This run uses the IHP SG13G2 PDK with a modified .lib file. The gates' delay, capacitance and power values were changed, so the results differ from those of the original IHP SG13G2. The other PDK files (.lef, .gds, wire RC) are unchanged.

===== src/rtl/macload_csr_bank.sv =====
// MAC-load CSR bank: A/W pointer, stride, rollback, skip registers.
// Ports: clk_i/rst_i (sync, active-high); sw_csr_* software CSR access
// with combinational sw_csr_rdata_o and sw_hit_o; mlc_* controller
// pointer updates with registered mlc_drop_o; register contents out;
// csr_a_rstn_o/csr_w_rstn_o registered active-low counter-clear strobes.
// Option: define MACLOAD_CSR_PERF_EN for a_upd_cnt/w_upd_cnt at BASE+8/9.

package macload_csr_pkg;
    localparam logic [1:0] CSR_OP_NONE  = 2'd0;
    localparam logic [1:0] CSR_OP_WRITE = 2'd1;
    localparam logic [1:0] CSR_OP_SET   = 2'd2;
    localparam logic [1:0] CSR_OP_CLEAR = 2'd3;
    localparam logic [11:0] CSR_BASE   = 12'h7D0;
    localparam logic [11:0] CSR_A_ADDR = CSR_BASE;
    localparam logic [11:0] CSR_W_ADDR = CSR_BASE + 12'd1;
endpackage

module macload_csr_bank
    import macload_csr_pkg::*;
#(
    parameter logic [11:0] BASE = 12'h7D0
) (
    input  logic        clk_i,
    input  logic        rst_i,
    input  logic [1:0]  sw_csr_op_i,
    input  logic [11:0] sw_csr_addr_i,
    input  logic [31:0] sw_csr_wdata_i,
    output logic [31:0] sw_csr_rdata_o,
    output logic        sw_hit_o,
    input  logic [1:0]  mlc_csr_op_i,
    input  logic [11:0] mlc_csr_addr_i,
    input  logic [31:0] mlc_wdata_i,
    output logic        mlc_drop_o,
    output logic [31:0] a_address_o,
    output logic [31:0] w_address_o,
    output logic [31:0] a_stride_o,
    output logic [31:0] w_stride_o,
    output logic [31:0] a_rollback_o,
    output logic [31:0] w_rollback_o,
    output logic [31:0] a_skip_o,
    output logic [31:0] w_skip_o,
    output logic        csr_a_rstn_o,
    output logic        csr_w_rstn_o
);

`ifdef MACLOAD_CSR_PERF_EN
    localparam logic [11:0] NMAP = 12'd10;
`else
    localparam logic [11:0] NMAP = 12'd8;
`endif

    logic [31:0] regs_q [8];
    logic [11:0] sw_off;
    logic [11:0] mlc_off;
    logic [2:0]  sw_idx;
    logic [2:0]  mlc_idx;
    logic        sw_reg_hit;
    logic        sw_act;
    logic        mlc_wr;
    logic        mlc_ok;
    logic        mlc_commit;
    logic [31:0] sw_new;
    logic        drop_q;
    logic        a_rstn_q;
    logic        w_rstn_q;

    // Offsets wrap mod 4096, so addresses below BASE never hit.
    assign sw_off     = sw_csr_addr_i - BASE;
    assign mlc_off    = mlc_csr_addr_i - BASE;
    assign sw_idx     = sw_off[2:0];
    assign mlc_idx    = {2'b00, mlc_off[0]};
    assign sw_reg_hit = sw_off < 12'd8;
    assign sw_hit_o   = sw_off < NMAP;
    assign sw_act     = sw_reg_hit && (sw_csr_op_i != CSR_OP_NONE);

    assign mlc_wr = mlc_csr_op_i == CSR_OP_WRITE;
    assign mlc_ok = mlc_wr && (mlc_off < 12'd2);
    // Software wins a same-register collision; controller data is lost.
    assign mlc_commit = mlc_ok && !(sw_act && (sw_idx == mlc_idx));

    always_comb begin
        sw_new = regs_q[sw_idx];
        unique case (sw_csr_op_i)
            CSR_OP_WRITE: sw_new = sw_csr_wdata_i;
            CSR_OP_SET:   sw_new = regs_q[sw_idx] | sw_csr_wdata_i;
            CSR_OP_CLEAR: sw_new = regs_q[sw_idx] & ~sw_csr_wdata_i;
            default:      sw_new = regs_q[sw_idx];
        endcase
    end

    always_ff @(posedge clk_i) begin
        if (rst_i) begin
            for (int i = 0; i < 8; i++) begin
                regs_q[i] <= '0;
            end
        end else begin
            if (mlc_commit) begin
                regs_q[mlc_idx] <= mlc_wdata_i;
            end
            if (sw_act) begin
                regs_q[sw_idx] <= sw_new;
            end
        end
    end

    // Even offsets form the A group, odd offsets the W group.
    always_ff @(posedge clk_i) begin
        if (rst_i) begin
            drop_q   <= 1'b0;
            a_rstn_q <= 1'b0;
            w_rstn_q <= 1'b0;
        end else begin
            drop_q   <= mlc_wr && !mlc_commit;
            a_rstn_q <= !(sw_act && !sw_idx[0]);
            w_rstn_q <= !(sw_act && sw_idx[0]);
        end
    end

`ifdef MACLOAD_CSR_PERF_EN
    logic [31:0] a_cnt_q;
    logic [31:0] w_cnt_q;
    logic        a_clr;
    logic        w_clr;

    assign a_clr = (sw_csr_op_i == CSR_OP_WRITE) && (sw_off == 12'd8);
    assign w_clr = (sw_csr_op_i == CSR_OP_WRITE) && (sw_off == 12'd9);

    always_ff @(posedge clk_i) begin
        if (rst_i) begin
            a_cnt_q <= '0;
            w_cnt_q <= '0;
        end else begin
            if (a_clr) begin
                a_cnt_q <= '0;
            end else if (mlc_commit && !mlc_idx[0]) begin
                a_cnt_q <= a_cnt_q + 32'd1;
            end
            if (w_clr) begin
                w_cnt_q <= '0;
            end else if (mlc_commit && mlc_idx[0]) begin
                w_cnt_q <= w_cnt_q + 32'd1;
            end
        end
    end
`endif

    always_comb begin
        sw_csr_rdata_o = '0;
        unique case (1'b1)
            sw_reg_hit:          sw_csr_rdata_o = regs_q[sw_idx];
`ifdef MACLOAD_CSR_PERF_EN
            (sw_off == 12'd8):   sw_csr_rdata_o = a_cnt_q;
            (sw_off == 12'd9):   sw_csr_rdata_o = w_cnt_q;
`endif
            default:             sw_csr_rdata_o = '0;
        endcase
    end

    assign mlc_drop_o   = drop_q;
    assign csr_a_rstn_o = a_rstn_q;
    assign csr_w_rstn_o = w_rstn_q;

    assign a_address_o  = regs_q[0];
    assign w_address_o  = regs_q[1];
    assign a_stride_o   = regs_q[2];
    assign w_stride_o   = regs_q[3];
    assign a_rollback_o = regs_q[4];
    assign w_rollback_o = regs_q[5];
    assign a_skip_o     = regs_q[6];
    assign w_skip_o     = regs_q[7];

endmodule

===== config.mk =====
export PLATFORM = ihp-sg13g2
export DESIGN_NAME = macload_csr_bank
export DESIGN_NICKNAME = d
export VERILOG_FILES = /design/src/rtl/macload_csr_bank.sv
export SDC_FILE = /design/constraint.sdc
export NUM_CORES = 1
export LEC_CHECK = 0
export ABC_AREA = 0
export ABC_CLOCK_PERIOD_IN_PS = 2380
export BUFFER_PORTS_ARGS = -buffer_cell sg13g2_buf_4
export CAP_MARGIN = 30
export CORE_MARGIN = 25
export CORE_UTILIZATION = 45
export CTS_CLUSTER_SIZE = 5
export DETAILED_ROUTE_END_ITERATION = 8
export LIB_FILES = /design/modified/sg13g2_stdcell_typ_1p20V_25C.lib
export PLACE_DENSITY_LB_ADDON = 0.3
export SYNTH_ARGS = -nofsm -noshare
export SYNTH_HDL_FRONTEND = slang
export SYNTH_SLANG_ARGS = --single-unit

===== constraint.sdc =====
create_clock -name clk_i -period 2.38 [get_ports clk_i]
set_input_delay 0.357 -clock clk_i [delete_from_list [all_inputs] [get_ports clk_i]]
set_output_delay 0.357 -clock clk_i [all_outputs]
set_load 0.02 [all_outputs]

===== ihp-sg13g2_excerpts/config.mk =====
# Excerpt of ihp-sg13g2/config.mk
# A value set with ?= is a default, which the design's own settings replace.
export DONT_USE_CELLS += \
sg13g2_lgcp_1 \
sg13g2_sighold \
sg13g2_slgcp_1 \
sg13g2_dfrbp_2
export CORE_MARGIN ?= 17.5
export PLACE_DENSITY ?= 0.65
export MIN_ROUTING_LAYER    ?= Metal2
export MAX_ROUTING_LAYER    ?= Metal5

===== ihp-sg13g2_excerpts/tech.lef =====
# Excerpt of ihp-sg13g2/lef/sg13g2_tech.lef
LAYER Metal1
  TYPE ROUTING ;
  DIRECTION HORIZONTAL ;
  PITCH 0.42 ;
  WIDTH 0.16 ;
END Metal1
LAYER Metal2
  TYPE ROUTING ;
  DIRECTION VERTICAL ;
  PITCH 0.48 ;
  WIDTH 0.20 ;
END Metal2
LAYER Metal3
  TYPE ROUTING ;
  DIRECTION HORIZONTAL ;
  PITCH 0.42 ;
  WIDTH 0.20 ;
END Metal3
LAYER Metal4
  TYPE ROUTING ;
  DIRECTION VERTICAL ;
  PITCH 0.48 ;
  WIDTH 0.20 ;
END Metal4
LAYER Metal5
  TYPE ROUTING ;
  DIRECTION HORIZONTAL ;
  PITCH 0.42 ;
  WIDTH 0.20 ;
END Metal5
# Excerpt of ihp-sg13g2/lef/sg13g2_stdcell.lef
SITE CoreSite
  CLASS CORE ;
  SIZE 0.48 BY 3.78 ;
END CoreSite

===== ihp-sg13g2_excerpts/setRC.tcl =====
# Excerpt of ihp-sg13g2/setRC.tcl
# kohm/um and pF/um, for estimates until the routed wires are extracted.
set_layer_rc -layer Metal2 -resistance 2.53519E-03 -capacitance 1.69121E-04
set_layer_rc -layer Metal3 -resistance 1.54329E-03 -capacitance 1.82832E-04
set_layer_rc -layer Metal4 -resistance 6.31424E-04 -capacitance 1.66454E-04
set_layer_rc -layer Metal5 -resistance 6.84051E-04 -capacitance 8.57431E-05
set_wire_rc -signal -resistance 2.07259E-03 -capacitance 1.73072E-04
set_wire_rc -clock -resistance 2.48603E-03 -capacitance 1.44812E-04

===== ihp-sg13g2_excerpts/modified/cells.lib =====
/* Modified .lib (not the original IHP SG13G2 values) */
/* An excerpt, not the whole library; the values are the modified ones that the flow read. It holds,
   for a selection of cell families, the type with the most total area after synthesis. Some cells
   of the worst setup path after synthesis are included. Delay tables are given for some arcs of
   that path, cut to the rows and columns near its slews and loads. Of an arc's conditions, only
   those that set its delay on the path are kept. The other tables are samples, cut to their first
   index points. Other cells, attributes and tables are omitted. */
/* /design/modified/sg13g2_stdcell_typ_1p20V_25C.lib (modified) */
library (sg13g2_stdcell_typ_1p20V_25C) {
  delay_model : table_lookup;
  capacitive_load_unit (1,pf);
  leakage_power_unit : "1pW";
  time_unit : "1ns";
  voltage_unit : "1V";
  nom_voltage : 1.2;
  power_lut_template (POWER_7x7ds1) {
    variable_1 : input_transition_time;
    variable_2 : total_output_net_capacitance;
  }
  lu_table_template (TIMING_DELAY_7x7ds1) {
    variable_1 : input_net_transition;
    variable_2 : total_output_net_capacitance;
  }
  power_lut_template (passive_POWER_7x1ds1) {
    variable_1 : input_transition_time;
  }
  cell (sg13g2_a21oi_1) {
    area : 9.072;
    pin (Y) {
      direction : "output";
      function : "!((A1*A2)+B1)";
      max_capacitance : 0.3;
      timing () {
        related_pin : "A2";
        timing_sense : negative_unate;
        timing_type : combinational;
        cell_fall (TIMING_DELAY_7x7ds1) {
          index_1 ("0.0186, 0.0966, 0.174");
          index_2 ("0.001, 0.0234");
          values ( \
            "0.0682132, 0.215659", \
            "0.113139, 0.273909", \
            "0.142671, 0.32436" \
          );
        }
      }
    }
    pin (A1) {
      direction : "input";
      capacitance : 0.00229058;
    }
    pin (A2) {
      direction : "input";
      capacitance : 0.00231761;
    }
    pin (B1) {
      direction : "input";
      capacitance : 0.0021875;
    }
  }
  cell (sg13g2_a221oi_1) {
    area : 14.5152;
    pin (Y) {
      direction : "output";
      function : "!((A1*A2)+(B1*B2)+C1)";
      max_capacitance : 0.3;
      timing () {
        related_pin : "A2";
        timing_sense : negative_unate;
        timing_type : combinational;
        when : "(A1 * B1 * !B2 * !C1)";
        cell_rise (TIMING_DELAY_7x7ds1) {
          index_1 ("0.0186, 0.0966, 0.174");
          index_2 ("0.001, 0.0234");
          values ( \
            "0.185049, 0.496515", \
            "0.232265, 0.545693", \
            "0.264342, 0.582226" \
          );
        }
      }
    }
    pin (A1) {
      direction : "input";
      capacitance : 0.00225458;
    }
    pin (A2) {
      direction : "input";
      capacitance : 0.00228188;
    }
    pin (B1) {
      direction : "input";
      capacitance : 0.00222264;
    }
    pin (B2) {
      direction : "input";
      capacitance : 0.00229565;
    }
    pin (C1) {
      direction : "input";
      capacitance : 0.00217048;
    }
  }
  cell (sg13g2_a22oi_1) {
    area : 10.8486;
    cell_leakage_power : 311.058;
    pin (Y) {
      direction : "output";
      function : "!((A1*A2)+(B1*B2))";
      max_capacitance : 0.3;
      timing () {
        related_pin : "B1";
        timing_sense : negative_unate;
        timing_type : combinational;
        when : "(A1 * !A2)";
        cell_rise (TIMING_DELAY_7x7ds1) {
          index_1 ("0.0186, 0.0966, 0.174");
          index_2 ("0.001, 0.0234");
          values ( \
            "0.088939, 0.295285", \
            "0.136646, 0.351354", \
            "0.169187, 0.405029" \
          );
        }
      }
    }
    pin (A1) {
      direction : "input";
      capacitance : 0.00235874;
    }
    pin (A2) {
      direction : "input";
      capacitance : 0.00235272;
    }
    pin (B1) {
      direction : "input";
      capacitance : 0.00230878;
    }
    pin (B2) {
      direction : "input";
      capacitance : 0.0022917;
    }
  }
  cell (sg13g2_and2_1) {
    area : 9.072;
    cell_leakage_power : 348.153;
    pin (X) {
      direction : "output";
      function : "(A*B)";
      max_capacitance : 0.3;
      timing () {
        related_pin : "A";
        timing_sense : positive_unate;
        timing_type : combinational;
        cell_rise (TIMING_DELAY_7x7ds1) {
          index_1 ("0.0186, 0.0966");
          index_2 ("0.001, 0.0234, 0.039");
          values ( \
            "0.0556899, 0.113469, 0.150179", \
            "0.0827292, 0.141326, 0.177972" \
          );
        }
      }
    }
    pin (A) {
      direction : "input";
      capacitance : 0.00211032;
    }
    pin (B) {
      direction : "input";
      capacitance : 0.00210498;
    }
  }
  cell (sg13g2_buf_2) {
    area : 9.072;
    cell_leakage_power : 243.27;
    pin (X) {
      direction : "output";
      function : "A";
      max_capacitance : 0.6;
      timing () {
        related_pin : "A";
        timing_sense : positive_unate;
        timing_type : combinational;
        cell_rise (TIMING_DELAY_7x7ds1) {
          index_1 ("0.0186, 0.0966, 0.174");
          index_2 ("0.001, 0.0468");
          values ( \
            "0.0751315, 0.169111", \
            "0.125301, 0.220729", \
            "0.157762, 0.255175" \
          );
        }
      }
    }
    pin (A) {
      direction : "input";
      capacitance : 0.00251449;
    }
  }
  cell (sg13g2_dfrbpq_1) {
    area : 48.9888;
    cell_leakage_power : 735.143;
    pin (Q) {
      direction : "output";
      function : "IQ";
      max_capacitance : 0.3;
      timing () {
        related_pin : "CLK";
        timing_sense : non_unate;
        timing_type : rising_edge;
        cell_rise (TIMING_DELAY_7x7ds1) {
          index_1 ("0.0186, 0.0966, 0.174");
          index_2 ("0.001, 0.0234, 0.039");
          values ( \
            "0.168817, 0.23928, 0.286062", \
            "0.209394, 0.280478, 0.327385", \
            "0.237116, 0.30807, 0.354965" \
          );
        }
      }
    }
    pin (CLK) {
      direction : "input";
      capacitance : 0.00235423;
      internal_power () {
        rise_power (passive_POWER_7x1ds1) {
          index_1 ("0.0186, 0.0966");
          values ( \
            "0.0151341, 0.0146049" \
          );
        }
      }
    }
    pin (D) {
      direction : "input";
      capacitance : 0.00120668;
    }
    pin (RESET_B) {
      direction : "input";
      capacitance : 0.00432366;
    }
    ff (IQ,IQN) {
      clear : "RESET_B'";
      clocked_on : "CLK";
      next_state : "D";
    }
  }
  cell (sg13g2_inv_1) {
    area : 5.4432;
    cell_leakage_power : 99.5451;
    pin (Y) {
      direction : "output";
      function : "!(A)";
      max_capacitance : 0.3;
      timing () {
        related_pin : "A";
        timing_sense : negative_unate;
        timing_type : combinational;
        cell_rise (TIMING_DELAY_7x7ds1) {
          index_1 ("0.0186, 0.0966");
          index_2 ("0.001, 0.0234, 0.039");
          values ( \
            "0.0238551, 0.0984804, 0.148639", \
            "0.0462067, 0.14776, 0.199917" \
          );
        }
      }
    }
    pin (A) {
      direction : "input";
      capacitance : 0.00232263;
    }
  }
  cell (sg13g2_mux2_1) {
    area : 18.144;
    cell_leakage_power : 630.628;
    pin (X) {
      direction : "output";
      function : "(!S*A0)+(S*A1)";
      max_capacitance : 0.3;
      timing () {
        related_pin : "S";
        timing_sense : negative_unate;
        timing_type : combinational;
        when : "(A0 * !A1)";
        cell_fall (TIMING_DELAY_7x7ds1) {
          index_1 ("0.0186, 0.0966");
          index_2 ("0.001, 0.0234");
          values ( \
            "0.169101, 0.249714", \
            "0.20983, 0.290356" \
          );
        }
      }
    }
    pin (A0) {
      direction : "input";
      capacitance : 0.00291958;
    }
    pin (A1) {
      direction : "input";
      capacitance : 0.00302884;
    }
    pin (S) {
      direction : "input";
      capacitance : 0.00530283;
    }
  }
  cell (sg13g2_nand3_1) {
    area : 9.072;
    cell_leakage_power : 115.956;
    pin (Y) {
      direction : "output";
      function : "!(A*B*C)";
      max_capacitance : 0.3;
      timing () {
        related_pin : "A";
        timing_sense : negative_unate;
        timing_type : combinational;
        cell_rise (TIMING_DELAY_7x7ds1) {
          index_1 ("0.0186, 0.0966");
          index_2 ("0.001, 0.0234, 0.039");
          values ( \
            "0.0235691, 0.0822362, 0.122016", \
            "0.0453507, 0.121779, 0.162837" \
          );
        }
      }
      internal_power () {
        related_pin : "C";
        rise_power (POWER_7x7ds1) {
          index_1 ("0.0186, 0.0966, 0.174");
          index_2 ("0.001, 0.0234, 0.039");
          values ( \
            "0.00225852, 0.00226996, 0.00223192", \
            "0.00205463, 0.0021675, 0.00216194", \
            "0.00211215, 0.00211334, 0.00214386" \
          );
        }
      }
    }
    pin (A) {
      direction : "input";
      capacitance : 0.00233261;
    }
    pin (B) {
      direction : "input";
      capacitance : 0.00243769;
    }
    pin (C) {
      direction : "input";
      capacitance : 0.00241313;
    }
  }
  cell (sg13g2_nor2_1) {
    area : 7.2576;
    cell_leakage_power : 165.847;
    pin (Y) {
      direction : "output";
      function : "!(A+B)";
      max_capacitance : 0.3;
      timing () {
        related_pin : "A";
        timing_sense : negative_unate;
        timing_type : combinational;
        cell_rise (TIMING_DELAY_7x7ds1) {
          index_1 ("0.0186, 0.0966, 0.174");
          index_2 ("0.001, 0.0234, 0.039");
          values ( \
            "0.0528544, 0.217875, 0.330997", \
            "0.0826694, 0.25709, 0.370592", \
            "0.0988697, 0.291307, 0.406257" \
          );
        }
      }
    }
    pin (A) {
      direction : "input";
      capacitance : 0.00325353;
    }
    pin (B) {
      direction : "input";
      capacitance : 0.00312339;
    }
  }
  cell (sg13g2_o21ai_1) {
    area : 9.072;
    cell_leakage_power : 245.682;
    pin (Y) {
      direction : "output";
      function : "!((A1+A2)*B1)";
      max_capacitance : 0.3;
      timing () {
        related_pin : "A1";
        timing_sense : negative_unate;
        timing_type : combinational;
        cell_fall (TIMING_DELAY_7x7ds1) {
          index_1 ("0.0186, 0.0966, 0.174");
          index_2 ("0.001, 0.0234, 0.039");
          values ( \
            "0.0556112, 0.169661, 0.247315", \
            "0.0878546, 0.211866, 0.290082", \
            "0.107863, 0.247558, 0.328864" \
          );
        }
      }
      internal_power () {
        related_pin : "B1";
        rise_power (POWER_7x7ds1) {
          index_1 ("0.0186, 0.0966");
          index_2 ("0.001, 0.0234, 0.039");
          values ( \
            "0.00169162, 0.0022046, 0.00219698", \
            "0.00153842, 0.00196884, 0.00200777" \
          );
        }
      }
    }
    pin (A1) {
      direction : "input";
      capacitance : 0.0023938;
    }
    pin (A2) {
      direction : "input";
      capacitance : 0.00237183;
    }
    pin (B1) {
      direction : "input";
      capacitance : 0.00227884;
    }
  }
  cell (sg13g2_or2_1) {
    area : 9.072;
    cell_leakage_power : 190.726;
    pin (X) {
      direction : "output";
      function : "(A+B)";
      max_capacitance : 0.3;
    }
    pin (A) {
      direction : "input";
      capacitance : 0.00227125;
    }
    pin (B) {
      direction : "input";
      capacitance : 0.00211335;
    }
  }
  cell (sg13g2_or4_1) {
    area : 14.5152;
    pin (X) {
      direction : "output";
      function : "(A+B+C+D)";
      max_capacitance : 0.3;
      timing () {
        related_pin : "A";
        timing_sense : positive_unate;
        timing_type : combinational;
        cell_fall (TIMING_DELAY_7x7ds1) {
          index_1 ("0.0186, 0.0966, 0.174");
          index_2 ("0.001, 0.0234");
          values ( \
            "0.214274, 0.314286", \
            "0.244386, 0.344374", \
            "0.266109, 0.366817" \
          );
        }
      }
    }
    pin (A) {
      direction : "input";
      capacitance : 0.00238082;
    }
    pin (B) {
      direction : "input";
      capacitance : 0.00229738;
    }
    pin (C) {
      direction : "input";
      capacitance : 0.00226724;
    }
    pin (D) {
      direction : "input";
      capacitance : 0.00219171;
    }
  }
  cell (sg13g2_tiehi) {
    area : 7.2576;
    cell_leakage_power : 94.6477;
    pin (L_HI) {
      direction : "output";
      function : "1";
    }
  }
  cell (sg13g2_xnor2_1) {
    area : 14.5152;
    cell_leakage_power : 494.708;
    pin (Y) {
      direction : "output";
      function : "!(A^B)";
      max_capacitance : 0.3;
      timing () {
        related_pin : "A";
        timing_sense : non_unate;
        timing_type : combinational;
        cell_rise (TIMING_DELAY_7x7ds1) {
          index_1 ("0.0186, 0.0966");
          index_2 ("0.001, 0.0234, 0.039");
          values ( \
            "0.0788743, 0.270302, 0.400703", \
            "0.11881, 0.316945, 0.447875" \
          );
        }
      }
    }
    pin (A) {
      direction : "input";
      capacitance : 0.00567801;
    }
    pin (B) {
      direction : "input";
      capacitance : 0.00513919;
    }
  }
}

(results with the modified .lib)
Yosys cells after proc, flatten, opt, wreduce, memory -nomap -nowiden:

Memory sizes are Yosys's and may differ from the RTL's.
Cells that the tools add are included.

* register bits: 3
* bits in writable memories: 256
* output and inout port bits: 292
* word-level logic and storage cells: 47
* memories kept: 1

* add/subtract/negate cells: 2
* order comparisons: 2
* equality and inequality tests: 5
* mux-type cells: 16
* bitwise gates (word level): 3
* reductions and logical operators: 15

Memories
* regs_q: depth 8, bits a word 32, rd ports 9, clocked after Yosys merged registers in 0, write ports 8, RTL line 52 `logic [31:0] regs_q [8];`

Operators with widths (count)
* 32-bit 2-to-1 mux: 3
* 32-bit one-hot mux with 3 select lines: 1
* 32-bit OR reduction: 2
* 32-bit bitwise AND: 1
* 32-bit NOT: 1
* 32-bit bitwise OR: 1
* 12-bit by 11-bit subtractor with 12-bit output, second input constant: 2
* 12-bit by 2-bit less-than comparator with 1-bit output, second input constant: 1
* 12-bit by 4-bit less-than comparator with 1-bit output, second input constant: 1
* 1-bit 2-to-1 mux: 10
* 1-bit logical AND: 7
* 3-bit 2-to-1 mux: 2
* 1-bit zero test: 5
* 2-bit by 1-bit equality test with 1-bit output, second input constant: 2
* 2-bit equality test, second input constant: 2
* 3-bit by 1-bit equality test with 1-bit output: 1
* 2-bit nonzero test: 1

Longest topological paths before layout:

* depth in word-level cells: 11
* mapped depth: 11
* mapped depth without buffers: 6

Least setup slack after synthesis:

OpenSTA, ideal clock, no wires.

* kind: input port to flip-flop
* from: input port sw_csr_addr_i[0]
* to: memory regs_q[0][0]
* library setup time: 0.136 ns
* data arrival time: 1.715 ns
* required time: 2.244 ns
* path slack: 0.529 ns
* cell stages on the path: 9
* buffers on the path: 3
* path through: buf_16 buf_16 mux2_1 a22oi_1 a21oi_1 or4_1 a221oi_1 buf_2 o21ai_1

RTL lines
* start: declaration: RTL line 26 `input logic [11:0] sw_csr_addr_i,`
* end: declaration: RTL line 52

Worst setup path after layout:

* from: input port sw_csr_addr_i[5]
* to: output port sw_csr_rdata_o[15]

* cells in the longest elaborated chain, start to end: 3

Ends and longest elaborated chain
* 12-bit by 11-bit subtractor with 12-bit output: RTL line 68 `assign sw_off = sw_csr_addr_i - BASE;`
* 12-bit by 4-bit less-than comparator with 1-bit output: RTL line 72 `assign sw_reg_hit = sw_off < 12'd8;`
* 32-bit 2-to-1 mux: RTL line 149 `unique case (1'b1)`
* end: declaration: RTL line 28 `output logic [31:0] sw_csr_rdata_o,`

No other way between the ends.

Cells and area after synthesis, for the excerpt's cell types:

Instances and area
* dfrbpq_1: count 259, area of all instances 12688.1 um2
* o21ai_1: count 288, area of all instances 2612.7 um2
* nand3_1: count 227, area of all instances 2059.3 um2
* a22oi_1: count 97, area of all instances 1052.3 um2
* mux2_1: count 51, area of all instances 925.3 um2
* buf_2: count 70, area of all instances 635.0 um2
* a221oi_1: count 31, area of all instances 450.0 um2
* nor2_1: count 48, area of all instances 348.4 um2
* and2_1: count 37, area of all instances 335.7 um2
* a21oi_1: count 26, area of all instances 235.9 um2
* inv_1: count 21, area of all instances 114.3 um2
* xnor2_1: count 7, area of all instances 101.6 um2
* or2_1: count 5, area of all instances 45.4 um2
* or4_1: count 3, area of all instances 43.5 um2
* tiehi: count 1, area of all instances 7.3 um2
* other types (24): count 270, area of all instances 3414.7 um2
* total: count 1441, area of all instances 25069.5 um2

Slew, load and delay along the worst setup path after synthesis:

OpenSTA, ideal clock, no wires.

* kind: input port to flip-flop
* arrival at the input port: 0.3570 ns

Arc by arc
* buf_16: pins A -> X, edges rise -> rise, input transition 0.0000 ns, fanout 8, output load 0.0454 pF, arc delay 0.0747 ns, arrival at the output 0.4317 ns
* buf_16: pins A -> X, edges rise -> rise, input transition 0.0327 ns, fanout 10, output load 0.0572 pF, arc delay 0.0991 ns, arrival at the output 0.5308 ns
* mux2_1: pins S -> X, edges rise -> fall, input transition 0.0385 ns, fanout 1, output load 0.0022 pF, arc delay 0.1838 ns, arrival at the output 0.7146 ns
* a22oi_1: pins B1 -> Y, edges fall -> rise, input transition 0.0422 ns, fanout 1, output load 0.0024 pF, arc delay 0.1160 ns, arrival at the output 0.8306 ns
* a21oi_1: pins A2 -> Y, edges rise -> fall, input transition 0.0992 ns, fanout 2, output load 0.0048 pF, arc delay 0.1411 ns, arrival at the output 0.9717 ns
* or4_1: pins A -> X, edges fall -> fall, input transition 0.0910 ns, fanout 1, output load 0.0022 pF, arc delay 0.2478 ns, arrival at the output 1.2195 ns
* a221oi_1: pins A2 -> Y, edges fall -> rise, input transition 0.0457 ns, fanout 1, output load 0.0026 pF, arc delay 0.2231 ns, arrival at the output 1.4426 ns
* buf_2: pins A -> X, edges rise -> rise, input transition 0.1605 ns, fanout 8, output load 0.0197 pF, arc delay 0.1918 ns, arrival at the output 1.6344 ns
* o21ai_1: pins A1 -> Y, edges rise -> fall, input transition 0.0751 ns, fanout 1, output load 0.0012 pF, arc delay 0.0801 ns, arrival at the output 1.7146 ns

* data arrival time: 1.7146 ns
* required time: 2.2436 ns
* path slack: 0.5290 ns

(results with the modified .lib)
==> impl_metrics.json <==
{
  "instances_no_fill": 2244,
  "reg2reg_from": "regs_q[2][29]",
  "ant_nets": 0,
  "rows": 62,
  "layout_commonest_cell": "buf_4",
  "cp_data_arrival_time_ns": 1.92,
  "area_delta_synth_final_pct": 44.53,
  "place_congestion": 0.6052,
  "initial_core_util": 0.4549,
  "min_from": "sw_csr_wdata_i[5]",
  "hp-class": "input port to register",
  "status": "completed",
  "fmax_mhz": 438.3,
  "tightest_slew_ns": 0.5710,
  "drt-pass1-iter-count": 5,
  "grt_max_degree": 9,
  "layout_common_cells": "416 x buf_4, 288 x o21ai_1, 259 x dfrbpq_1, 259 x tiehi, 227 x nand3_1",
  "yosys-top-cells-area": "dfrbpq_1 51%, o21ai_1 10%, nand3_1 8.2%",
  "cts_buffers": 61,
  "synthCells": 1441,
  "io_pins": 386,
  "place_area_um2": 33390,
  "clk_latency_ns": 0.47,
  "drive_above_1_share": 0.2602,
  "coreArea_um2": 55120,
  "overflow": 0,
  "cts_root_buffer": "buf_8",
  "grt_pass1_wl_um": 125800,
  "critPathRequiredTime_ns": 2.02,
  "dp.final_hpwl_um": 73280,
  "endpoint_kind": "output port",
  "hold_buffers": 0,
  "drc": 0,
  "finalMaxSlewViolations": 0,
  "irDropWorstVdd_mv": 12.06,
  "start_kind": "input port",
  "power_density_nw_per_um2": 396.2,
  "synth_flop_cell": "dfrbpq_1",
  "die_height_um": 286.0,
  "fin_nets": 2335,
  "crit_type": "input port to output port",
  "cts_tree": "built",
  "fin_worst_skew_ns": 0.01078,
  "via_count": 14510,
  "yosys_warnings": 1,
  "die_w_um": 286.0,
  "dp_worst_setup_slack_ns": -0.07672,
  "max_cap_violations": 0,
  "slew_headroom": 0.7723,
  "grt_use_total": 0.1403,
  "path_clk_slew_ns": 0.03,
  "n_antenna_cell": 0,
  "antenna_found_initial": 0,
  "ys_ff_latch": 259,
  "min_period_ns": 2.282,
  "n_tap_cell": 0,
  "cts.sinks": 259,
  "n_fill_cell": 2676,
  "grt_pass1_vias": 14370,
  "synth.avg_cell_area_um2": 17.40,
  "synth_area_um2": 25070,
  "drt_wl_total_um": 90150,
  "drtIter0Drc": 1096,
  "cellLeakagePower_nw": 2375,
  "wl_per_cell_um": 40.17,
  "synth_top_area_share": 0.5061,
  "drv_fanout": 0,
  "port_buffers": 385,
  "critPathLaunch": "sw_csr_addr_i[5]",
  "yosysTopAreaCell": "dfrbpq_1",
  "path_max_fanout": 7,
  "synth_cell_types": 39,
  "routed_via_density": 6.465,
  "die_area_um2": 81820,
  "period_share": 0.9587,
  "fin_ws_ns": 0.09841,
  "power_mw": 14.36,
  "hold_viol_final": 0,
  "cts_buffer_depth": 3,
  "final_util": 0.6574,
  "h-tree-depth": 3,
  "postLayoutCellArea_um2": 36240,
  "dpl.cell_count": 2174,
  "rsz0062_at_grt": "false",
  "finalSetupViolations": 0,
  "yosysSeqAreaShare": 0.5061
}
==> repair_timing <==
action	CTS	global route
endpoints found under the hold margin	0	0
endpoints found under the setup margin	1	22
gates cloned	0	0
gates resized for setup	1	17
pin swaps	0	3
setup buffers	0	4
==> Yosys cell counts, types with 9 or more instances <==
cell and instances:
a22oi_1 97, nor3_1 12, buf_1 82, a221oi_1 31, a21oi_1 26, a21oi_2 9
nand3b_1 11, nand2_1 51, and2_1 37, dfrbpq_1 259, nand3_1 227, nor2b_1 9
inv_1 21, o21ai_1 288, mux4_1 24, nor2_1 48, buf_2 70, and3_1 9
mux2_1 51, a21o_1 12
==> critical path, stage by stage <==
cell and delay, ns:
buf_4 0.07, nor3_1 0.18, nand3_1 0.39, buf_2 0.30, buf_1 0.25, nor2_1 0.17, buf_4 0.20
==> cell type report <==
type | instances | area (um2) | share of cell area
inverters | 24 | 145.2 | 0.004005
multi-input cells | 987 | 10630 | 0.2932
flip-flops and latches | 259 | 12690 | 0.3501
clock buffers | 66 | 2762 | 0.07620
tie cells | 259 | 1880 | 0.05187
repair buffers | 649 | 8139 | 0.2246
==> state kept, by name, indices dropped and copies added (netlist names) <==
register / flops
mlc_drop_o: 1
csr_w_rstn_o: 1
regs_q: 256
csr_a_rstn_o: 1
==> per-layer routing <==
layer	vias up	GRT usage	wire length, um
Metal2	6821	0.3235	41750
Metal4	27	0.01589	6606
Metal1	6873	-	-
Metal3	786	0.2309	41490
Metal5	-	0.001182	312
==> report_power, final <==
| group | internal [mW] | switching, mW |
|---|---|---|
| logic | 0.281 | 0.349 |
| clock network | 4.17 | 1.49 |
| registers | 8.06 | 0.00120 |
==> final timing paths <==
kind	endpoint	cells past startpoint	slack [ns]
worst max-delay path	sw_csr_rdata_o[15]	7	0.1
worst min-delay path	regs_q[1][5]	3	0.11
worst max register to register	regs_q[4][29]	8	0.55
worst min register to register	regs_q[3][4]	2	0.33
==> kinds of logic (layout without fill, tap and decap cells) <==
family / Yosys count / count (layout) / synth area share
AO/OA/AOI/OAI: 463 / 463 / 0.1848
XOR/XNOR: 12 / 12 / 0.006948
buffers and inverters: 194 / 739 / 0.07057
flip-flops: 259 / 259 / 0.5061
multiplexers: 75 / 75 / 0.07339
other: 1 / 259 / 0.0002895
AND/OR/NAND/NOR: 437 / 437 / 0.1578
==> through the flow <==
stage               hold WS [ns]  TNS [ns]
floorplan                 0.3558         0
global placement          0.3099  -0.02381
detailed placement        0.3211    -1.930
CTS                      0.07451         0
global route             0.07172         0
finish                    0.1050         0
No activity file was read; power rests on OpenSTA's default activity.
